This run uses the ASAP7 PDK with modified .lib files. The gates' delay, capacitance and power values were changed, so the results differ from those of the original ASAP7. The other PDK files (.lef, .gds, wire RC) are unchanged.

[config.mk]
export PLATFORM = asap7
export DESIGN_NAME = dmem_arbiter_flat
export DESIGN_NICKNAME = d
export VERILOG_FILES = /design/src/rtl/dmem_arbiter_if.sv /design/src/rtl/dmem_arbiter.sv /design/src/flat_wrapper.sv
export SDC_FILE = /design/constraint.sdc
export NUM_CORES = 1
export LEC_CHECK = 0
export ABC_CLOCK_PERIOD_IN_PS = 375
export BUFFER_PORTS_ARGS = -buffer_cell BUFx2_ASAP7_75t_R
export CORE_MARGIN = 1.5
export CORE_UTILIZATION = 53
export CORNER = TC
export DETAILED_ROUTE_END_ITERATION = 7
export PLACE_DENSITY_LB_ADDON = 0.05
export REMOVE_ABC_BUFFERS = 1
export SKIP_LAST_GASP = 1
export SYNTH_ARGS = -nofsm -noshare
export SYNTH_HDL_FRONTEND = slang
export SYNTH_SLANG_ARGS = --single-unit
export TC_NLDM_LIB_FILES = /design/modified/asap7sc7p5t_AO_RVT_TT_nldm_211120.lib /design/modified/asap7sc7p5t_INVBUF_RVT_TT_nldm_220122.lib /design/modified/asap7sc7p5t_OA_RVT_TT_nldm_211120.lib /design/modified/asap7sc7p5t_SIMPLE_RVT_TT_nldm_211120.lib /design/modified/asap7sc7p5t_SEQ_RVT_TT_nldm_220123.lib
[constraint.sdc]
# times in ps, capacitances in fF
create_clock -name clk -period 375 [get_ports clk]
set_clock_uncertainty 5 [all_clocks]
set_input_delay 18.75 -clock clk [delete_from_list [all_inputs] [get_ports clk]]
set_output_delay 18.75 -clock clk [all_outputs]
set_load 0.5 [all_outputs]
[src/rtl/dmem_arbiter_if.sv]
// Bus bundle for the two-port data-memory arbiter: core port A, DMA/debug port B,
// the shared memory port and the busy flag.
interface dmem_arbiter_if;
   logic        a_req;
   logic        a_we;
   logic [31:0] a_addr;
   logic [31:0] a_wdata;
   logic        a_ack;
   logic [31:0] a_rdata;
   logic        a_err;

   logic        b_req;
   logic        b_we;
   logic [31:0] b_addr;
   logic [31:0] b_wdata;
   logic        b_ack;
   logic [31:0] b_rdata;
   logic        b_err;

   logic [31:0] mem_addr;
   logic        mem_we;
   logic [31:0] mem_wdata;
   logic [31:0] mem_rdata;

   logic        busy;

   modport slave (
      input  a_req, a_we, a_addr, a_wdata,
      output a_ack, a_rdata, a_err,
      input  b_req, b_we, b_addr, b_wdata,
      output b_ack, b_rdata, b_err,
      output mem_addr, mem_we, mem_wdata,
      input  mem_rdata,
      output busy
   );

   modport master (
      output a_req, a_we, a_addr, a_wdata,
      input  a_ack, a_rdata, a_err,
      output b_req, b_we, b_addr, b_wdata,
      input  b_ack, b_rdata, b_err,
      input  mem_addr, mem_we, mem_wdata,
      output mem_rdata,
      input  busy
   );
endinterface

[src/rtl/dmem_arbiter.sv]
// Round-robin arbiter sharing one single-cycle data memory between a core port (A)
// and a DMA/debug port (B); each transaction runs IDLE -> ACCESS -> RESP.
module dmem_arbiter #(
   parameter int DEPTH = 128
) (
   input logic           clk,
   input logic           rst,
   dmem_arbiter_if.slave bus
);

   localparam int AW = $clog2(DEPTH);
   localparam logic PORT_A = 1'b0;
   localparam logic PORT_B = 1'b1;

   typedef enum logic [1:0] {
      IDLE   = 2'd0,
      ACCESS = 2'd1,
      RESP   = 2'd2
   } state_t;

   state_t      state_q, state_d;
   logic        owner_q, owner_d;
   logic        last_owner_q, last_owner_d;
   logic        we_q, we_d;
   logic [31:0] addr_q, addr_d;
   logic [31:0] wdata_q, wdata_d;
   logic [31:0] rdata_q, rdata_d;
   logic        err_q, err_d;
   logic        winner;
   logic        in_range;

   assign in_range = ((addr_q >> AW) == 32'd0);

   // A lone requester wins; on a tie the port not served last wins.
   always_comb begin
      state_d      = state_q;
      owner_d      = owner_q;
      last_owner_d = last_owner_q;
      we_d         = we_q;
      addr_d       = addr_q;
      wdata_d      = wdata_q;
      rdata_d      = rdata_q;
      err_d        = err_q;
      winner       = PORT_A;

      case (state_q)
         IDLE: begin
            if (bus.a_req || bus.b_req) begin
               if (bus.a_req && bus.b_req) begin
                  winner = ~last_owner_q;
               end else begin
                  winner = bus.b_req ? PORT_B : PORT_A;
               end
               state_d      = ACCESS;
               owner_d      = winner;
               last_owner_d = winner;
               we_d         = (winner == PORT_B) ? bus.b_we    : bus.a_we;
               addr_d       = (winner == PORT_B) ? bus.b_addr  : bus.a_addr;
               wdata_d      = (winner == PORT_B) ? bus.b_wdata : bus.a_wdata;
            end
         end
         ACCESS: begin
            state_d = RESP;
            rdata_d = (!we_q && in_range) ? bus.mem_rdata : 32'd0;
            err_d   = !in_range;
         end
         RESP: begin
            state_d = IDLE;
         end
         default: begin
            state_d = IDLE;
         end
      endcase
   end

   always_ff @(posedge clk) begin
      if (rst) begin
         state_q      <= IDLE;
         owner_q      <= PORT_A;
         last_owner_q <= PORT_B;
         we_q         <= 1'b0;
         addr_q       <= 32'd0;
         wdata_q      <= 32'd0;
         rdata_q      <= 32'd0;
         err_q        <= 1'b0;
      end else begin
         state_q      <= state_d;
         owner_q      <= owner_d;
         last_owner_q <= last_owner_d;
         we_q         <= we_d;
         addr_q       <= addr_d;
         wdata_q      <= wdata_d;
         rdata_q      <= rdata_d;
         err_q        <= err_d;
      end
   end

   // Outputs are forced quiet while rst is high so nothing leaks out during reset.
   always_comb begin
      bus.mem_addr  = 32'd0;
      bus.mem_we    = 1'b0;
      bus.mem_wdata = 32'd0;
      bus.a_ack     = 1'b0;
      bus.a_rdata   = 32'd0;
      bus.a_err     = 1'b0;
      bus.b_ack     = 1'b0;
      bus.b_rdata   = 32'd0;
      bus.b_err     = 1'b0;
      bus.busy      = 1'b0;

      if (!rst) begin
         bus.busy = (state_q != IDLE);
         case (state_q)
            ACCESS: begin
               bus.mem_addr  = {{(32-AW){1'b0}}, addr_q[AW-1:0]};
               bus.mem_wdata = wdata_q;
               bus.mem_we    = we_q && in_range;
            end
            RESP: begin
               if (owner_q == PORT_B) begin
                  bus.b_ack   = 1'b1;
                  bus.b_rdata = rdata_q;
                  bus.b_err   = err_q;
               end else begin
                  bus.a_ack   = 1'b1;
                  bus.a_rdata = rdata_q;
                  bus.a_err   = err_q;
               end
            end
            default: begin
            end
         endcase
      end
   end

endmodule
[src/flat_wrapper.sv]
// flat-port wrapper written by rule: the top's interface ports become plain ports
module dmem_arbiter_flat 
#(
   parameter int DEPTH = 128
)
  (clk, rst, bus_a_req, bus_a_we, bus_a_addr, bus_a_wdata, bus_a_ack, bus_a_rdata, bus_a_err, bus_b_req, bus_b_we, bus_b_addr, bus_b_wdata, bus_b_ack, bus_b_rdata, bus_b_err, bus_mem_addr, bus_mem_we, bus_mem_wdata, bus_mem_rdata, bus_busy);
  dmem_arbiter_if bus_i ();
  input logic clk;
  input logic rst;
  input wire logic [$bits(bus_i.a_req)-1:0] bus_a_req;
  input wire logic [$bits(bus_i.a_we)-1:0] bus_a_we;
  input wire logic [$bits(bus_i.a_addr)-1:0] bus_a_addr;
  input wire logic [$bits(bus_i.a_wdata)-1:0] bus_a_wdata;
  output wire logic [$bits(bus_i.a_ack)-1:0] bus_a_ack;
  output wire logic [$bits(bus_i.a_rdata)-1:0] bus_a_rdata;
  output wire logic [$bits(bus_i.a_err)-1:0] bus_a_err;
  input wire logic [$bits(bus_i.b_req)-1:0] bus_b_req;
  input wire logic [$bits(bus_i.b_we)-1:0] bus_b_we;
  input wire logic [$bits(bus_i.b_addr)-1:0] bus_b_addr;
  input wire logic [$bits(bus_i.b_wdata)-1:0] bus_b_wdata;
  output wire logic [$bits(bus_i.b_ack)-1:0] bus_b_ack;
  output wire logic [$bits(bus_i.b_rdata)-1:0] bus_b_rdata;
  output wire logic [$bits(bus_i.b_err)-1:0] bus_b_err;
  output wire logic [$bits(bus_i.mem_addr)-1:0] bus_mem_addr;
  output wire logic [$bits(bus_i.mem_we)-1:0] bus_mem_we;
  output wire logic [$bits(bus_i.mem_wdata)-1:0] bus_mem_wdata;
  input wire logic [$bits(bus_i.mem_rdata)-1:0] bus_mem_rdata;
  output wire logic [$bits(bus_i.busy)-1:0] bus_busy;
  assign bus_i.a_req = bus_a_req;
  assign bus_i.a_we = bus_a_we;
  assign bus_i.a_addr = bus_a_addr;
  assign bus_i.a_wdata = bus_a_wdata;
  assign bus_a_ack = bus_i.a_ack;
  assign bus_a_rdata = bus_i.a_rdata;
  assign bus_a_err = bus_i.a_err;
  assign bus_i.b_req = bus_b_req;
  assign bus_i.b_we = bus_b_we;
  assign bus_i.b_addr = bus_b_addr;
  assign bus_i.b_wdata = bus_b_wdata;
  assign bus_b_ack = bus_i.b_ack;
  assign bus_b_rdata = bus_i.b_rdata;
  assign bus_b_err = bus_i.b_err;
  assign bus_mem_addr = bus_i.mem_addr;
  assign bus_mem_we = bus_i.mem_we;
  assign bus_mem_wdata = bus_i.mem_wdata;
  assign bus_i.mem_rdata = bus_mem_rdata;
  assign bus_busy = bus_i.busy;
  dmem_arbiter #(.DEPTH(DEPTH)) u_core (.clk(clk), .rst(rst), .bus(bus_i));
endmodule
[asap7_excerpts/config.mk]
# Some lines of asap7/config.mk
# The design's config.mk overrides what is set with ?=.
export DONT_USE_CELLS          = *x1p*_ASAP7* *xp*_ASAP7*
export DONT_USE_CELLS          += SDF* ICG*
export IO_PLACER_H             ?= M4
export IO_PLACER_V             ?= M5
export MIN_ROUTING_LAYER       ?= M2
export MIN_CLK_ROUTING_LAYER   ?= M4
export MAX_ROUTING_LAYER       ?= M7
[asap7_excerpts/tech.lef]
# Some lines of asap7/lef/asap7_tech_1x_201209.lef
LAYER M1
  TYPE ROUTING ;
  DIRECTION VERTICAL ;
  PITCH 0.036 ;
  WIDTH 0.018 ;
END M1
LAYER M2
  TYPE ROUTING ;
  DIRECTION HORIZONTAL ;
  WIDTH 0.018 ;
  PITCH 0.045 0.036 ;
END M2
LAYER M3
  TYPE ROUTING ;
  DIRECTION VERTICAL ;
  PITCH 0.036 ;
  WIDTH 0.018 ;
END M3
LAYER M4
  TYPE ROUTING ;
  DIRECTION HORIZONTAL ;
  PITCH 0.048 ;
  WIDTH 0.024 ;
END M4
LAYER M5
  TYPE ROUTING ;
  DIRECTION VERTICAL ;
  PITCH 0.048 ;
  WIDTH 0.024 ;
END M5
LAYER M6
  TYPE ROUTING ;
  DIRECTION HORIZONTAL ;
  PITCH 0.064 ;
  WIDTH 0.032 ;
END M6
LAYER M7
  TYPE ROUTING ;
  DIRECTION VERTICAL ;
  PITCH 0.064 ;
  WIDTH 0.032 ;
  TYPE ROUTING ;
  DIRECTION VERTICAL ;
END M7
# Some lines of asap7/lef/asap7sc7p5t_28_R_1x_220121a.lef
SITE asap7sc7p5t
  CLASS CORE ;
  SIZE 0.054 BY 0.270 ;
END asap7sc7p5t
[asap7_excerpts/setRC.tcl]
# Some lines of asap7/setRC.tcl
# Resistance in kohm and capacitance in fF, per um of wire. Final timing uses extracted values instead.
set_layer_rc -layer M2 -resistance 4.62311E-02 -capacitance 1.84542E-01
set_layer_rc -layer M3 -resistance 3.63251E-02 -capacitance 1.53955E-01
set_layer_rc -layer M4 -resistance 2.03083E-02 -capacitance 1.89434E-01
set_layer_rc -layer M5 -resistance 1.93005E-02 -capacitance 1.71593E-01
set_layer_rc -layer M6 -resistance 1.18619E-02 -capacitance 1.76146E-01
set_layer_rc -layer M7 -resistance 1.25311E-02 -capacitance 1.47030E-01
set_wire_rc -signal -resistance 3.23151E-02 -capacitance 1.73323E-01
set_wire_rc -clock -resistance 5.13971E-02 -capacitance 1.44549E-01
[asap7_excerpts/modified/cells.lib]
/* Modified .lib (not the original ASAP7 values) */
/* An excerpt, not the whole library; the values are the modified ones that the flow read. It holds,
   for a selection of cell families, the type with the most total area after synthesis of the first
   run. Some cells of the worst setup path after synthesis of the first run are included. Some of
   that path's arcs have their delay table, with only the index points near the path's slews and
   loads. Further tables are examples, with their first few index points only. Units and nominal
   conditions, the same in each file, are given once. Other cells, attributes and tables are
   omitted. */
/* /design/modified/asap7sc7p5t_AO_RVT_TT_nldm_211120.lib (modified) */
library (asap7sc7p5t_AO_RVT_TT_nldm_211120) {
  delay_model : table_lookup;
  capacitive_load_unit (1,ff);
  leakage_power_unit : "1pW";
  time_unit : "1ps";
  voltage_unit : "1V";
  nom_voltage : 0.7;
  lu_table_template (delay_template_7x7_x1) {
    variable_1 : input_net_transition;
    variable_2 : total_output_net_capacitance;
  }
  power_lut_template (power_template_7x7_x1) {
    variable_1 : input_transition_time;
    variable_2 : total_output_net_capacitance;
  }
  cell (AOI211x1_ASAP7_75t_R) {
    area : 0.17496;
    leakage_power () {
      value : 178.839;
    }
    pin (Y) {
      direction : output;
      function : "(!A1 * !B * !C) + (!A2 * !B * !C)";
      max_capacitance : 46.08;
      timing () {
        related_pin : "A1";
        timing_sense : negative_unate;
        timing_type : combinational;
        cell_rise (delay_template_7x7_x1) {
          index_1 ("5, 10");
          index_2 ("0.72, 1.44, 2.88");
          values ( \
            "13.1522, 17.3066, 25.5691", \
            "14.4422, 18.6077, 26.885" \
          );
        }
      }
      internal_power () {
        related_pin : "C";
        when : "(!A1 * !A2 * !B)";
        rise_power (power_template_7x7_x1) {
          index_1 ("5, 10");
          index_2 ("0.72, 1.44");
          values ( \
            "0.250932, 0.254226", \
            "0.244795, 0.247973" \
          );
        }
      }
    }
    pin (A1) {
      direction : input;
      capacitance : 0.845993;
    }
    pin (A2) {
      direction : input;
      capacitance : 0.93221;
    }
    pin (B) {
      direction : input;
      capacitance : 0.907092;
    }
    pin (C) {
      direction : input;
      capacitance : 0.993116;
    }
  }
}
/* /design/modified/asap7sc7p5t_INVBUF_RVT_TT_nldm_220122.lib (modified) */
library (asap7sc7p5t_INVBUF_RVT_TT_nldm_211120) {
  lu_table_template (delay_template_7x7_x1) {
    variable_1 : input_net_transition;
    variable_2 : total_output_net_capacitance;
  }
  cell (BUFx2_ASAP7_75t_R) {
    area : 0.0729;
    leakage_power () {
      value : 197.818;
    }
    pin (Y) {
      direction : output;
      function : "A";
      max_capacitance : 92.16;
      timing () {
        related_pin : "A";
        timing_sense : positive_unate;
        timing_type : combinational;
        cell_fall (delay_template_7x7_x1) {
          index_1 ("10, 20, 40");
          index_2 ("11.52, 23.04");
          values ( \
            "27.0984, 40.4958", \
            "29.6753, 43.066", \
            "34.3806, 47.7118" \
          );
        }
      }
    }
    pin (A) {
      direction : input;
      capacitance : 0.747991;
    }
  }
  cell (INVx1_ASAP7_75t_R) {
    area : 0.04374;
    leakage_power () {
      value : 110.503;
    }
    pin (Y) {
      direction : output;
      function : "!A";
      max_capacitance : 46.08;
    }
    pin (A) {
      direction : input;
      capacitance : 0.694319;
    }
  }
  cell (INVx2_ASAP7_75t_R) {
    area : 0.05832;
    pin (Y) {
      direction : output;
      function : "!A";
      max_capacitance : 92.16;
      timing () {
        related_pin : "A";
        timing_sense : negative_unate;
        timing_type : combinational;
        cell_fall (delay_template_7x7_x1) {
          index_1 ("10, 20, 40");
          index_2 ("1.44, 2.88");
          values ( \
            "6.50566, 8.75704", \
            "8.53963, 11.5499", \
            "11.2138, 15.3745" \
          );
        }
      }
    }
    pin (A) {
      direction : input;
      capacitance : 1.33595;
    }
  }
}
/* /design/modified/asap7sc7p5t_OA_RVT_TT_nldm_211120.lib (modified) */
library (asap7sc7p5t_OA_RVT_TT_nldm_211120) {
  lu_table_template (delay_template_7x7_x1) {
    variable_1 : input_net_transition;
    variable_2 : total_output_net_capacitance;
  }
  cell (OA211x2_ASAP7_75t_R) {
    area : 0.11664;
    leakage_power () {
      value : 288.372;
    }
    pin (Y) {
      direction : output;
      function : "(A1 * B * C) + (A2 * B * C)";
      max_capacitance : 92.16;
      timing () {
        related_pin : "A1";
        timing_sense : positive_unate;
        timing_type : combinational;
        cell_rise (delay_template_7x7_x1) {
          index_1 ("5, 10, 20");
          index_2 ("1.44, 2.88, 5.76");
          values ( \
            "26.3097, 30.4967, 37.4875", \
            "27.7188, 31.9112, 38.8936", \
            "30.8142, 34.9913, 41.9532" \
          );
        }
      }
    }
    pin (A1) {
      direction : input;
      capacitance : 0.702852;
    }
    pin (A2) {
      direction : input;
      capacitance : 0.744348;
    }
    pin (B) {
      direction : input;
      capacitance : 0.567089;
    }
    pin (C) {
      direction : input;
      capacitance : 0.582414;
    }
  }
}
/* /design/modified/asap7sc7p5t_SIMPLE_RVT_TT_nldm_211120.lib (modified) */
library (asap7sc7p5t_SIMPLE_RVT_TT_nldm_211120) {
  lu_table_template (delay_template_7x7_x1) {
    variable_1 : input_net_transition;
    variable_2 : total_output_net_capacitance;
  }
  power_lut_template (power_template_7x7_x1) {
    variable_1 : input_transition_time;
    variable_2 : total_output_net_capacitance;
  }
  cell (AND4x1_ASAP7_75t_R) {
    area : 0.10206;
    leakage_power () {
      value : 139.113;
    }
    pin (Y) {
      direction : output;
      function : "(A * B * C * D)";
      max_capacitance : 46.08;
      timing () {
        related_pin : "A";
        timing_sense : positive_unate;
        timing_type : combinational;
        cell_rise (delay_template_7x7_x1) {
          index_1 ("5, 10, 20");
          index_2 ("0.72, 1.44");
          values ( \
            "17.1705, 19.86", \
            "17.9065, 20.6189", \
            "19.6102, 22.2968" \
          );
        }
      }
    }
    pin (A) {
      direction : input;
      capacitance : 0.725436;
    }
    pin (B) {
      direction : input;
      capacitance : 0.674076;
    }
    pin (C) {
      direction : input;
      capacitance : 0.670151;
    }
    pin (D) {
      direction : input;
      capacitance : 0.69269;
    }
  }
  cell (NOR2x1_ASAP7_75t_R) {
    area : 0.08748;
    leakage_power () {
      value : 93.5516;
    }
    pin (Y) {
      direction : output;
      function : "(!A * !B)";
      max_capacitance : 46.08;
      timing () {
        related_pin : "B";
        timing_sense : negative_unate;
        timing_type : combinational;
        cell_rise (delay_template_7x7_x1) {
          index_1 ("20, 40");
          index_2 ("0.72, 1.44");
          values ( \
            "9.20843, 11.8689", \
            "11.7567, 15.3104" \
          );
        }
      }
      internal_power () {
        related_pin : "B";
        rise_power (power_template_7x7_x1) {
          index_1 ("5, 10");
          index_2 ("0.72, 1.44");
          values ( \
            "0.314752, 0.32092", \
            "0.304773, 0.314265" \
          );
        }
      }
    }
    pin (A) {
      direction : input;
      capacitance : 1.37186;
    }
    pin (B) {
      direction : input;
      capacitance : 1.39354;
    }
  }
  cell (OR3x1_ASAP7_75t_R) {
    area : 0.08748;
    pin (Y) {
      direction : output;
      function : "(A) + (B) + (C)";
      max_capacitance : 46.08;
      timing () {
        related_pin : "A";
        timing_sense : positive_unate;
        timing_type : combinational;
        cell_fall (delay_template_7x7_x1) {
          index_1 ("5, 10, 20");
          index_2 ("1.44, 2.88, 5.76");
          values ( \
            "30.514, 36.6915, 47.3783", \
            "31.5966, 37.7544, 48.4682", \
            "34.5726, 40.723, 51.4444" \
          );
        }
      }
    }
    pin (A) {
      direction : input;
      capacitance : 0.739386;
    }
    pin (B) {
      direction : input;
      capacitance : 0.691328;
    }
    pin (C) {
      direction : input;
      capacitance : 0.691685;
    }
  }
  cell (OR4x1_ASAP7_75t_R) {
    area : 0.10206;
    leakage_power () {
      value : 203.414;
    }
    pin (Y) {
      direction : output;
      function : "(A) + (B) + (C) + (D)";
      max_capacitance : 46.08;
    }
    pin (A) {
      direction : input;
      capacitance : 0.745219;
    }
    pin (B) {
      direction : input;
      capacitance : 0.689819;
    }
    pin (C) {
      direction : input;
      capacitance : 0.684721;
    }
    pin (D) {
      direction : input;
      capacitance : 0.70904;
    }
  }
  cell (TIELOx1_ASAP7_75t_R) {
    area : 0.04374;
    leakage_power () {
      value : 3.27807;
    }
    pin (L) {
      direction : output;
      function : "0";
    }
  }
}
/* /design/modified/asap7sc7p5t_SEQ_RVT_TT_nldm_220123.lib (modified) */
library (asap7sc7p5t_SEQ_RVT_TT_nldm_220123) {
  lu_table_template (delay_template_7x7) {
    variable_1 : input_net_transition;
    variable_2 : total_output_net_capacitance;
  }
  power_lut_template (passive_power_template_7x1) {
    variable_1 : input_transition_time;
  }
  cell (DFFHQNx1_ASAP7_75t_R) {
    area : 0.2916;
    leakage_power () {
      value : 425.013;
    }
    pin (QN) {
      direction : output;
      function : "IQN";
      max_capacitance : 46.08;
      timing () {
        related_pin : "CLK";
        timing_sense : non_unate;
        timing_type : rising_edge;
        cell_rise (delay_template_7x7) {
          index_1 ("5, 10, 20");
          index_2 ("1.44, 2.88, 5.76");
          values ( \
            "39.3365, 45.3681, 55.4819", \
            "40.6522, 46.6851, 56.7975", \
            "43.1295, 49.1618, 59.2751" \
          );
        }
      }
    }
    pin (CLK) {
      direction : input;
      capacitance : 0.569683;
      internal_power () {
        when : "(!D * !QN)";
        fall_power (passive_power_template_7x1) {
          index_1 ("5, 10, 20");
          values ( \
            "0.866494, 0.861312, 0.852404" \
          );
        }
      }
    }
    pin (D) {
      direction : input;
      capacitance : 0.670586;
    }
    ff (IQN,IQNN) {
      clocked_on : "CLK";
      next_state : "!D";
    }
  }
}
(results with the modified .lib)
## Yosys cells after proc, flatten, opt, wreduce, memory -nomap -nowiden

Index checks and enable logic that the tools add are counted.

| operators by class | value |
|---|---|
| mux-type cells | 35 |
| $lt $le $gt $ge | 0 |
| div/mod/pow operators | 0 |
| add/subtract/negate cells | 0 |
| bitwise operators | 1 |
| shifts and indexed selects | 0 |
| eq/ne operators | 3 |
| multiply operators | 0 |
| reductions and logical operators | 10 |

Operators by type and width:

| operator | count |
|---|---|
| 2-to-1 mux 32 bit | 12 |
| zero test 32 bit | 1 |
| 2-to-1 mux 1 bit | 20 |
| 2-to-1 mux 7 bit | 1 |
| one-hot mux 2 bit (2 select lines) | 1 |
| logical AND 1 bit | 3 |
| == test 2 x 1 -> 1 bit, second input constant | 1 |
| == test 2 bit, second input constant | 1 |
| zero test 1 bit | 2 |
| zero test 2 bit | 1 |
| 2-to-1 mux 2 bit | 1 |
| inequality test 2 x 1 -> 1 bit, second input constant | 1 |
| AND reduction 2 bit | 1 |
| nonzero test 2 bit | 1 |
| logical OR 1 bit | 1 |
| NOT 1 bit | 1 |

| storage, ports and cells | value |
|---|---|
| memories kept | 0 |
| ROM bits | 0 |
| latch bits | 0 |
| memory bits (writable) | 0 |
| output and inout port bits | 134 |
| flip-flop bits (word level) | 102 |

## Depth between registers and ports, before layout

Gate-level depths: netlist of the first run.

| logic depth | value |
|---|---|
| depth in word-level cells | 5 |
| mapped depth | 6 |

## Least setup slack after synthesis of the first run

Ideal clock, no wire load.

| timing | value |
|---|---|
| kind | reg2out |
| from | register u_core.state_q[1] |
| to | output bus_mem_wdata[21] |
| data arrival time | 185.9 ps |
| setup slack | 165.4 ps |
| stages on the path, launching flop included | 6 |
| path buffers | 2 |
| cells stage by stage | DFFHQNx1 > INVx2 > OR3x1 > BUFx2 > BUFx2 > NOR2x1 |

| between the ends | value |
|---|---|
| cells in the longest elaborated chain, start to end | 3 |

Ends and longest elaborated chain:

| item | RTL line | source |
|---|---|---|
| start, declared | dmem_arbiter.sv:21 | `state_t state_q, state_d;` |
| start signal, assigned | dmem_arbiter.sv:87 | `state_q <= state_d;` |
| == test 2 x 1 -> 1 bit | dmem_arbiter.sv:113 | `case (state_q)` |
| 2-to-1 mux 32 bit | dmem_arbiter.sv:113 |  |
| 2-to-1 mux 32 bit | dmem_arbiter.sv:111 | `if (!rst) begin` |
| end, declared | flat_wrapper.sv:26 | `output wire logic [$bits(bus_i.mem_wdata)-1:0] bus_mem_wdata;` |

Every way passes these cells.

## Worst setup path after layout of the first run

| timing | value |
|---|---|
| from | register u_core.state_q[1] |
| to | output bus_mem_wdata[5] |

The elaborated chain is that of the path after synthesis.

## Cells and area after synthesis of the first run, for the excerpt's cell types

Cells by type:

| cell type | count | total area (µm²) |
|---|---|---|
| DFFHQNx1 | 102 | 29.743 |
| AOI211x1 | 130 | 22.745 |
| NOR2x1 | 139 | 12.160 |
| OA211x2 | 66 | 7.698 |
| BUFx2 | 90 | 6.561 |
| AND4x1 | 6 | 0.612 |
| INVx1 | 8 | 0.350 |
| OR4x1 | 3 | 0.306 |
| INVx2 | 2 | 0.117 |
| OR3x1 | 1 | 0.087 |
| TIELOx1 | 1 | 0.044 |
| other types (10) | 51 | 5.336 |
| total | 599 | 85.760 |

## Cell delays on the worst setup path before layout of the first run

Ideal clock, no wire load.

| start of the path | value |
|---|---|
| kind | reg2out |
| launch clock arrival | 0.0 ps |

Arc by arc:

| cell type | timing arc | edge in and out | slew at the input (ps) | load (fF) | cell delay (ps) |
|---|---|---|---|---|---|
| DFFHQNx1 | CLK -> QN | rise -> rise | 0.0 | 4.62 | 50.1 |
| INVx2 | A -> Y | rise -> fall | 39.0 | 2.28 | 13.5 |
| OR3x1 | A -> Y | fall -> fall | 14.7 | 3.58 | 41.7 |
| BUFx2 | A -> Y | fall -> fall | 31.9 | 13.26 | 34.5 |
| BUFx2 | A -> Y | fall -> fall | 34.4 | 13.90 | 35.8 |
| NOR2x1 | B -> Y | fall -> rise | 35.9 | 0.50 | 10.2 |

| end of the path | value |
|---|---|
| data arrival time | 185.9 ps |
| required time | 351.2 ps |
| setup slack | 165.4 ps |

(results with the modified .lib)
==> results by group, run 1 <==
Power
  – P per Cell Area: 8590 nW/um2
  – Net Sw Frac: 0.263
  – Clock Power Share: 0.217
  – Sequential power share: 0.566
  – Internal power: 731 uW
  – Maximum vdd drop: 2.86 mV
  – Psw: 261 uW
  – Logic pwr share: 0.217
  – Leakage: 0.153 uW

STA
  – Setup violations, final: 0
  – Slew @ Worst Pin: 243 ps
  – Minimum clock period: 312 ps
  – RSZ-0062 raised after global routing: false
  – Number of hold violations in the final report: 0
  – Relative slew slack: 0.241
  – Fmax: 3.21 GHz
  – Tcrit/Tclk final: 0.831
  – Hold_ws: 0.670 ps
  – Fin. max-slew vios: 0

CTS
  – CTS tree: built
  – Total CTS buffers: 9
  – CTS root buf: BUFx4
  – H-tree Lvls: 3
  – Clock Pin Slew Worst Setup and Hold Paths: 25 ps
  – Post-cts gate resize count: 0
  – Setup bufs post-CTS: 0
  – TritonCTS Sinks: 102
  – Clock buffer depth: 2
  – Worst skew pair latency: 49 ps

Finish
  – Final Cell Area: 116 um2
  – Final non-filler cell total: 1060
  – Most frequent cells in the layout: BUFx2 (412), NOR2x1 (139), AOI211x1 (130)
  – Antenna diode count: 0
  – Final Util: 0.733
  – Commonest non-fill, non-tap cell in the layout: BUFx2
  – Layout area overhead: 34.7%
  – Fillers: 806
  – Fraction of layout instances using a drive strength above 1: 0.562
  – Nets: 1129

Die
  – Die area: 247 um2
  – Chip Height: 15.7 um
  – Core area: 158 um2
  – Initial Util: 0.544
  – # IOs: 300
  – FP Rows: 46
  – Chip width: 15.7 um

Logic synthesis
  – Sequential element share of the synthesized area: 0.347
  – Largest family of logic cells by synthesized area: compound AO/OA/AOI/OAI gates
  – Avg Inst Size Synth: 0.143 um2
  – Synth Instances: 599
  – Simple-gate area share of the yosys netlist: 0.166
  – Largest area contributor in the netlist: DFFHQNx1
  – Library cells used by synthesis: 21
  – Synth area leaders: DFFHQNx1 (35%), AOI211x1 (27%), NOR2x1 (14%), OA211x2 (9.0%), BUFx2 (7.7%)
  – Share of the synthesized area in the top cell type: 0.347
  – Post-synthesis sequential element count: 102
  – Mapped cell area: 85.8 um2
  – Yosys warning count: 1
  – XOR/XNOR Fraction of Synth Area: 0
  – Compound-Gate Fraction of Synth Area: 0.401
  – Post-synthesis adder-cell area fraction: 0

Status
  – Outcome: completed

Setup path
  – CP endpoint kind: output port
  – WP data required: 351 ps
  – CP Launch Type: flop
  – Worst-path cell chain: INVx2 -> OR3x1 -> BUFx3 -> NOR2x1 -> BUFx2
  – WP data arrival: 288 ps
  – CP Class: reg2out
  – Largest stage delay, worst path: 57 ps
  – Worst-path maximum fanout: 39
  – Slowest library cell on the worst path: DFFHQNx1

Route
  – DRC violations left: 0
  – DRT Wirelength: 2.33 mm
  – WL per Instance: 2.20 um
  – Pre-Repair DR Iteration Count: 4
  – Via density: 6.98
  – Routed Antenna Nets: 0
  – Vias: 7395
  – Starting DRT DRC Count: 236

Global route
  – Total track usage: 0.112
  – Largest net degree at the start of global routing: 133
  – First-pass GRT wire length: 3.62 mm
  – Overflow after GRT: 0
  – Vias in the first global route: 7231

Placed design
  – Gpl congestion: 0.581
  – Placed insts: 906
  – Area after DPL: 104 um2
  – Dpl hpwl: 1.63 mm
  – # port buffers: 274

Min path
  – Hold Crit Class: in2reg

Flow run
  – Max-cap viol count: 0
cell type report:
cell class | instances | area (um2) | area share
clock buffer | 12 | 1.50 | 0.0130
clock inverter | 4 | 0.321 | 0.00278
inverter | 10 | 0.481 | 0.00416
multi-input combinational | 392 | 48.6 | 0.421
sequential | 102 | 29.8 | 0.258
tap | 92 | 2.68 | 0.0232
tie | 25 | 1.09 | 0.00946
timing repair buffer | 423 | 31.1 | 0.269
cells by family (layout without fill, tap and decap cells):
group / Yosys count / in the layout
AO/OA/AOI/OAI: 235 / 235
buffers and inverters: 104 / 449
flip-flops: 102 / 102
other: 1 / 25
AND/OR/NAND/NOR: 157 / 157
through the flow:
step / setup slack, ps / total power, uW / TNS, ps
2_1_floorplan: -302 / 723 / -22052
3_3_place_gp: 113 / 762 / 0
3_5_place_dp: 113 / 764 / 0
4_1_cts: 85.8 / 992 / 0
5_1_grt: 61.6 / 1010 / 0
6_report: 63.5 / 992 / 0
Yosys cell counts:
| cell type | instances |
|---|---|
| AO21x1 | 6 |
| AO21x2 | 30 |
| OA211x2 | 66 |
| NOR3x1 | 1 |
| AND2x2 | 2 |
| AND3x1 | 1 |
| OR4x1 | 3 |
| DFFHQNx1 | 102 |
| INVx2 | 2 |
| AND5x1 | 3 |
| BUFx3 | 4 |
| OR3x1 | 1 |
| AOI211x1 | 130 |
| OAI21x1 | 2 |
| INVx1 | 8 |
| AND4x1 | 6 |
| BUFx2 | 90 |
| AND5x2 | 1 |
| NOR2x1 | 139 |
| TIELOx1 | 1 |
| OA21x2 | 1 |
registers in the layout (all words and copies together), names as in the netlist:
signal and cells:
u_core.addr_q 32, u_core.rdata_q 32, u_core.wdata_q 32, u_core.state_q 2, u_core.err_q 1, u_core.last_owner_q 1, u_core.owner_q 1, u_core.we_q 1
worst max-delay path, delay by kind of cell, from the launching register on:
| family | cells | cell delay (ps) |
|---|---|---|
| buffers and inverters | 3 | 80 |
| flip-flops | 1 | 57 |
| AND/OR/NAND/NOR | 2 | 52 |
routing by layer:
metal | routed length, um | global-route usage | vias to the layer above
M1 | - | - | 2862
M2 | 839 | 0.247 | 3798
M3 | 981 | 0.199 | 574
M4 | 316 | 0.0509 | 157
M5 | 190 | 0.0545 | 2
M6 | 0 | 0 | 2
M7 | 0 | 0 | -
power by group through the flow:
stage | Combinational (uW) | Clock [uW] | Sequential [uW]
4_1_cts | 212 | 217 | 562
5_1_grt | 224 | 227 | 564
3_3_place_gp | 180 | 0 | 582
3_5_place_dp | 183 | 0 | 582
6_report | 215 | 215 | 562
2_1_floorplan | 139 | 0 | 585
final timing paths:
| path | end | cells past startpoint | slack (ps) | start |
|---|---|---|---|---|
| setup / recovery | bus_mem_wdata[5] | 5 | 63 | u_core.state_q[1] |
| setup reg to reg | u_core.wdata_q[31] | 5 | 96 | u_core.state_q[1] |
| hold / removal | u_core.wdata_q[21] | 4 | 0.7 | bus_a_wdata[21] |
| hold reg to reg | u_core.addr_q[10] | 1 | 42 | u_core.addr_q[10] |
repair_timing:
item,CTS,global route
hold buffers,136,2
setup endpoints to repair,0,0
endpoints found under the hold margin,97,2
Power figures use the tool's default switching activity.
==> run 2: changes to the inputs <==
--- a/config.mk
+++ b/config.mk
@@ -5,10 +5,10 @@
 export SDC_FILE = /design/constraint.sdc
 export NUM_CORES = 1
 export LEC_CHECK = 0
-export ABC_CLOCK_PERIOD_IN_PS = 375
+export ABC_CLOCK_PERIOD_IN_PS = 294
 export BUFFER_PORTS_ARGS = -buffer_cell BUFx2_ASAP7_75t_R
 export CORE_MARGIN = 1.5
-export CORE_UTILIZATION = 53
+export CORE_UTILIZATION = 49
 export CORNER = TC
 export DETAILED_ROUTE_END_ITERATION = 7
 export PLACE_DENSITY_LB_ADDON = 0.05
==> constraint.sdc (replaced) <==
# times in ps, capacitances in fF
create_clock -name clk -period 294 [get_ports clk]
set_clock_uncertainty 5 [all_clocks]
set_input_delay 14.7 -clock clk [delete_from_list [all_inputs] [get_ports clk]]
set_output_delay 14.7 -clock clk [all_outputs]
set_load 0.5 [all_outputs]
(results with the modified .lib)
==> run 2 against run 1 <==
  * The run now ends with negative setup slack unresolved
  * Utilization shrank 2.6 points
  * Final area grew 4.6%
  * Flip-flop and latch count did not move
  * Critical endpoint is now u_core.addr_q[29]
==> results by group, run 2 (synthesis gave the netlist of run 1 again) <==
Die
  – Chip width: 16.2 um
  – Core area: 171 um2
  – Initial Util: 0.502
  – # IOs: 300
  – Die area: 263 um2
  – FP Rows: 48
  – Chip Height: 16.2 um

Placed design
  – Pre-CTS setup slack: 63.1 ps
  – # port buffers: 274
  – Area after DPL: 104 um2
  – Dpl hpwl: 1.65 mm
  – Gpl congestion: 0.563

Setup path
  – WP data arrival: 394 ps
  – CP Launch Type: flop
  – RR Startpoint: u_core.state_q[1]
  – CP endpoint kind: flop
  – Worst-path maximum fanout: 114
  – WP data required: 328 ps
  – Reg2Reg Depth: 6
  – Worst reg-to-reg setup slack: -66 ps
  – Reg-to-Reg End: u_core.addr_q[29]
  – CP Class: reg2reg

Global route
  – Total track usage: 0.106
  – First-pass GRT wire length: 3.69 mm
  – Overflow after GRT: 0
  – Vias in the first global route: 7501
  – Largest net degree at the start of global routing: 131

STA
  – Minimum clock period: 360 ps
  – Fin. max-slew vios: 0
  – Number of hold violations in the final report: 0
  – Slew @ Worst Pin: 311 ps
  – Tcrit/Tclk final: 1.22
  – Setup violations, final: 44
  – Final WS setup: -65.6 ps
  – Fmax: 2.78 GHz
  – RSZ-0062 raised after global routing: false
  – Setup TNS: -1718 ps
  – Relative slew slack: 0.0268

Finish
  – Biggest regs: u_core.addr_q x32, u_core.rdata_q x32, u_core.wdata_q x32
  – Nets: 1186
  – Commonest non-fill, non-tap cell in the layout: BUFx2
  – Final Cell Area: 121 um2
  – Layout area overhead: 40.9%
  – Fillers: 892
  – Antenna diode count: 0
  – Fraction of layout instances using a drive strength above 1: 0.586
  – Final Util: 0.708
  – Most frequent cells in the layout: BUFx2 (467), NOR2x1 (139), AOI211x1 (130)

CTS
  – H-tree Lvls: 3
  – TritonCTS Sinks: 102
  – Setup bufs post-CTS: 0
  – CTS tree: built
  – Clock buffer depth: 2
  – Worst skew pair latency: 50 ps
  – Total CTS buffers: 9
  – CTS root buf: BUFx4
  – Clock Pin Slew Worst Setup and Hold Paths: 24 ps

Min path
  – Hold Crit Class: in2reg
  – Hold path depth: 4
  – Hold Path Sink: u_core.wdata_q[11]
  – Worst hold start: bus_a_wdata[11]

Route
  – Vias: 7501
  – DRT Wirelength: 2.37 mm
  – Starting DRT DRC Count: 212
  – Pre-Repair DR Iteration Count: 4
  – WL per Instance: 2.11 um
  – DRC violations left: 0
  – Via density: 6.69
  – Routed Antenna Nets: 0

Status
  – Failing checks: negative setup slack
  – Outcome: finished, violations left

Power
  – Maximum vdd drop: 4.04 mV
  – Power, Total: 1300 uW
  – P per Cell Area: 10700 nW/um2
  – Leakage: 0.161 uW

Flow run
  – Max-cap viol count: 0
==> run 2: power by group <==
part / internal, uW / total [uW] / switching, uW
sequential: 686 / 716 / 29.7
combinational: 151 / 301 / 149
clock: 118 / 279 / 162
==> run 2: stage by stage <==
step / hold slack [ps] / std cells
floorplan: 7.34 / 529
global placement: 32.7 / 911
detailed placement: 32.9 / 911
CTS: -12.2 / 1113
global route: 0.564 / 1121
finish: 1.01 / 1121
==> run 2: cell type report <==
class	instances	area [um2]	share of cell area
repair buffers	480	36.2	0.300
multi-input cells	392	48.6	0.402
inverters	10	0.481	0.00398
flip-flops and latches	102	29.8	0.246
well taps	96	2.80	0.0232
clock inverters	4	0.306	0.00253
clock buffers	12	1.53	0.0127
tie cells	25	1.09	0.00905
==> run 2: worst max path at each step <==
stage,from,endpoint,slack [ps],cells after the start
6_report,u_core.state_q[1],u_core.addr_q[29],-66,6
5_1_grt,u_core.state_q[1],bus_mem_wdata[24],4,5
4_1_cts,u_core.state_q[1],bus_mem_wdata[24],6,5
3_5_place_dp,u_core.state_q[1],u_core.rdata_q[6],63,5
3_3_place_gp,u_core.state_q[1],u_core.rdata_q[4],65,5
2_1_floorplan,bus_a_req,u_core.addr_q[0],-379,2
==> run 2: metal layers <==
metal / vias up / wire, um / GRT usage
M1: 2976 / - / -
M2: 3800 / 861 / 0.224
M3: 549 / 1040 / 0.199
M4: 176 / 270 / 0.0452
M5: 0 / 202 / 0.0539
M6: 0 / 0 / 0
M7: - / 0 / 0
==> run 2: critical path: stages (launching register included) <==
cell and delay [ps]:
DFFHQNx1 58, AND2x2 23, OAI21x1 27, BUFx24 30, BUFx24 23, AOI211x1 58
AOI211x1 23
==> run 2: what timing repair did <==
item,4_1_cts,5_1_grt
endpoints found under the hold margin,100,7
endpoints found under the setup margin,0,32
resized for setup,0,1
hold buffers,186,7
==> run 3: changes to the inputs <==
--- a/config.mk
+++ b/config.mk
@@ -5,14 +5,16 @@
 export SDC_FILE = /design/constraint.sdc
 export NUM_CORES = 1
 export LEC_CHECK = 0
+export ABC_AREA = 1
 export ABC_CLOCK_PERIOD_IN_PS = 294
 export BUFFER_PORTS_ARGS = -buffer_cell BUFx2_ASAP7_75t_R
 export CORE_MARGIN = 1.5
-export CORE_UTILIZATION = 49
+export CORE_UTILIZATION = 51
 export CORNER = TC
 export DETAILED_ROUTE_END_ITERATION = 7
 export PLACE_DENSITY_LB_ADDON = 0.05
 export REMOVE_ABC_BUFFERS = 1
+export SETUP_SLACK_MARGIN = 20.0
 export SKIP_LAST_GASP = 1
 export SYNTH_ARGS = -nofsm -noshare
 export SYNTH_HDL_FRONTEND = slang
==> constraint.sdc (replaced) <==
# times in ps, capacitances in fF
create_clock -name clk -period 294 [get_ports clk]
set_clock_uncertainty 5 [all_clocks]
set_input_delay 14.7 -clock clk [delete_from_list [all_inputs] [get_ports clk]]
set_output_delay 14.7 -clock clk [all_outputs]
set_load 10 [all_outputs]
(results with the modified .lib)
==> run 3 against run 2 <==
  * Clock power is 5% lower
  * Sequential power fell by 2%
  * Flip-flop and latch count stayed put
  * Critical path type is now reg2out
  * Critical endpoint is now bus_mem_addr[0]
  * Clock-buffer cell count is 1 lower
  * Largest cell class unchanged
  * The run now ends clean
==> results by group, run 3 <==
Route
  – Starting DRT DRC Count: 163
  – Routed Antenna Nets: 0
  – DRT Wirelength: 2.49 mm
  – WL M3: 1.07 mm
  – Via density: 6.32
  – M2 Routed Length: 921 um
  – WL per Instance: 1.86 um
  – Vias: 8455
  – M4 WL: 309 um
  – Pre-Repair DR Iteration Count: 4
  – Top Metal Used: M5
  – DRC violations left: 0

CTS
  – TritonCTS Sinks: 102
  – Total CTS buffers: 9
  – H-tree Lvls: 3
  – Clock buffer depth: 2
  – CTS tree: built
  – Clock Pin Slew Worst Setup and Hold Paths: 23 ps
  – Worst skew pair latency: 51 ps
  – CTS root buf: BUFx4

STA
  – Minimum clock period: 272 ps
  – RSZ-0062 raised after global routing: false
  – Relative slew slack: 0.463
  – Hold_ws: 2.48 ps
  – Number of hold violations in the final report: 0
  – Setup violations, final: 0
  – Tcrit/Tclk final: 0.925
  – Fmax: 3.68 GHz
  – Fin. max-slew vios: 0
  – Slew @ Worst Pin: 172 ps
  – Setup TNS: 0 ps

Setup path
  – Worst reg-to-reg setup slack: 50 ps
  – CP Launch Type: flop
  – Worst-path cell chain: BUFx8 -> AND2x4 -> BUFx6f -> AND3x1 -> BUFx2
  – CP endpoint kind: output port
  – WP data arrival: 252 ps
  – RR Startpoint: u_core.state_q[0]
  – Largest stage delay, worst path: 48 ps
  – CP Class: reg2out
  – Slowest library cell on the worst path: DFFHQNx1
  – Worst-path maximum fanout: 39
  – Reg2Reg Depth: 6
  – Reg-to-Reg End: u_core.addr_q[0]
  – WP data required: 274 ps
  – Top delay family on crit path: buffers and inverters
  – Worst path bufs/invs: 3

Logic synthesis
  – Avg Inst Size Synth: 0.111 um2
  – Primary FF master, synth: DFFHQNx1
  – Mapped cell area: 93.6 um2
  – Compound-Gate Fraction of Synth Area: 0.212
  – Sequential element share of the synthesized area: 0.318
  – Post-synthesis adder-cell area fraction: 0
  – Library cells used by synthesis: 21
  – XOR/XNOR Fraction of Synth Area: 0
  – Share of the synthesized area in the top cell type: 0.318
  – Simple-gate area share of the yosys netlist: 0.348
  – Yosys warning count: 1
  – Synth area leaders: DFFHQNx1 (32%), AND2x2 (14%), OA21x2 (12%), NOR2x1 (9.4%), AND3x1 (7.4%)
  – Largest family of logic cells by synthesized area: simple AND/OR/NAND/NOR gates
  – Largest area contributor in the netlist: DFFHQNx1
  – Most common cell in the netlist: AND2x2
  – Post-synthesis sequential element count: 102
  – Synth Instances: 846
  – Async SR Flop Fraction: 0
  – Synth top cells by count: AND2x2 (148), OA21x2 (107), DFFHQNx1 (102)

Finish
  – Antenna diode count: 0
  – Commonest non-fill, non-tap cell in the layout: BUFx2
  – Fillers: 1074
  – Biggest regs: u_core.addr_q x32, u_core.rdata_q x32, u_core.wdata_q x32
  – Nets: 1400
  – Fraction of layout instances using a drive strength above 1: 0.587
  – Most frequent cells in the layout: BUFx2 (423), AND2x2 (147), OA21x2 (107)
  – Layout area overhead: 33.9%

Placed design
  – Gpl congestion: 0.567
  – Dpl hpwl: 1.75 mm
  – # port buffers: 274

Min path
  – Hold path depth: 3
  – Hold Crit Class: in2reg
  – Worst hold start: bus_b_addr[8]
  – Hold Path Sink: u_core.addr_q[8]

Die
  – Die area: 274 um2
  – # IOs: 300
  – FP Rows: 49
  – Initial Util: 0.524
  – Core area: 179 um2
  – Chip width: 16.5 um
  – Chip Height: 16.5 um

Power
  – Leakage: 0.192 uW
  – P per Cell Area: 11500 nW/um2
  – Maximum vdd drop: 3.93 mV

Global route
  – Overflow after GRT: 0
  – First-pass GRT wire length: 3.94 mm
  – Total track usage: 0.107
  – Largest net degree at the start of global routing: 93
  – Vias in the first global route: 7925

Flow run
  – Max-cap viol count: 0

Status
  – Outcome: completed
[run 3: cell types whose count changed in the layout (fill, tap and decap cells not counted), moves of 60 or more]
cell,change
AND2x2,+145
AND3x1,+78
AO21x1,+60
AOI211x1,-129
INVx1,+70
OA211x2,-66
OA21x2,+106
[run 3: cell families (layout without fill, tap and decap cells)]
logic type	count (synthesis)	count (layout)
and+or+nand+nor	365	365
DFF	102	102
other	1	25
buffers and inverters	179	548
AOI/OAI and AO/OA	199	199
[run 3: worst max-delay path by stage]
stage / startpoint / end / slack, ps / cells past startpoint
4_1_cts: u_core.state_q[1] / bus_a_rdata[3] / 26 / 6
3_5_place_dp: u_core.state_q[0] / bus_mem_wdata[7] / 64 / 5
5_1_grt: u_core.state_q[1] / bus_mem_addr[5] / 20 / 5
3_3_place_gp: u_core.state_q[0] / bus_mem_wdata[7] / 68 / 5
6_report: u_core.state_q[1] / bus_mem_addr[0] / 22 / 5
2_1_floorplan: u_core.state_q[1] / u_core.addr_q[0] / -283 / 5
[run 3: power breakdown]
part	internal (uW)	switching, uW	total [uW]
Combinational	248	222	470
Clock	101	163	265
Sequential	685	18.1	703
[run 3: layout make-up]
| type | instances | area [um2] | share of cell area |
|---|---|---|---|
| Clock buffer | 11 | 1.30 | 0.0104 |
| Clock inverter | 5 | 0.394 | 0.00314 |
| Inverter | 80 | 3.60 | 0.0287 |
| Multi-Input combinational cell | 564 | 52.4 | 0.418 |
| Sequential cell | 102 | 29.7 | 0.237 |
| Tap cell | 98 | 2.86 | 0.0228 |
| Tie cell | 25 | 1.09 | 0.00873 |
| Timing Repair Buffer | 452 | 33.9 | 0.271 |
[run 3: metrics by stage]
step	util	cell area (um2)	std cells	total power, uW	setup slack, ps
5_1_grt	0.702	125	1337	1470	20.0
3_5_place_dp	0.624	111	1158	1130	63.7
3_3_place_gp	0.624	111	1158	1130	67.7
2_1_floorplan	-	86.7	771	1060	-283
4_1_cts	0.700	125	1336	1440	25.6
6_report	0.702	125	1337	1440	22.0
[run 3: routing by layer]
metal  up-vias  track usage
M4         177       0.0507
M1        3465            -
M7           -            0
M3         594        0.190
M2        4219        0.235
M6           0            0
M5           0       0.0529
[run 3: what timing repair did]
action / 4_1_cts / 5_1_grt
endpoints found under the setup margin: 94 / 65
pin swaps: 0 / 0
setup buffers: 2 / 0
hold buffers: 160 / 1
endpoints found under the hold margin: 97 / 1
gates resized for setup: 3 / 17
[run 3: worst min-delay path, stage by stage]
cell,delay (ps)
BUFx2,11
AO21x1,19
OA21x2,23
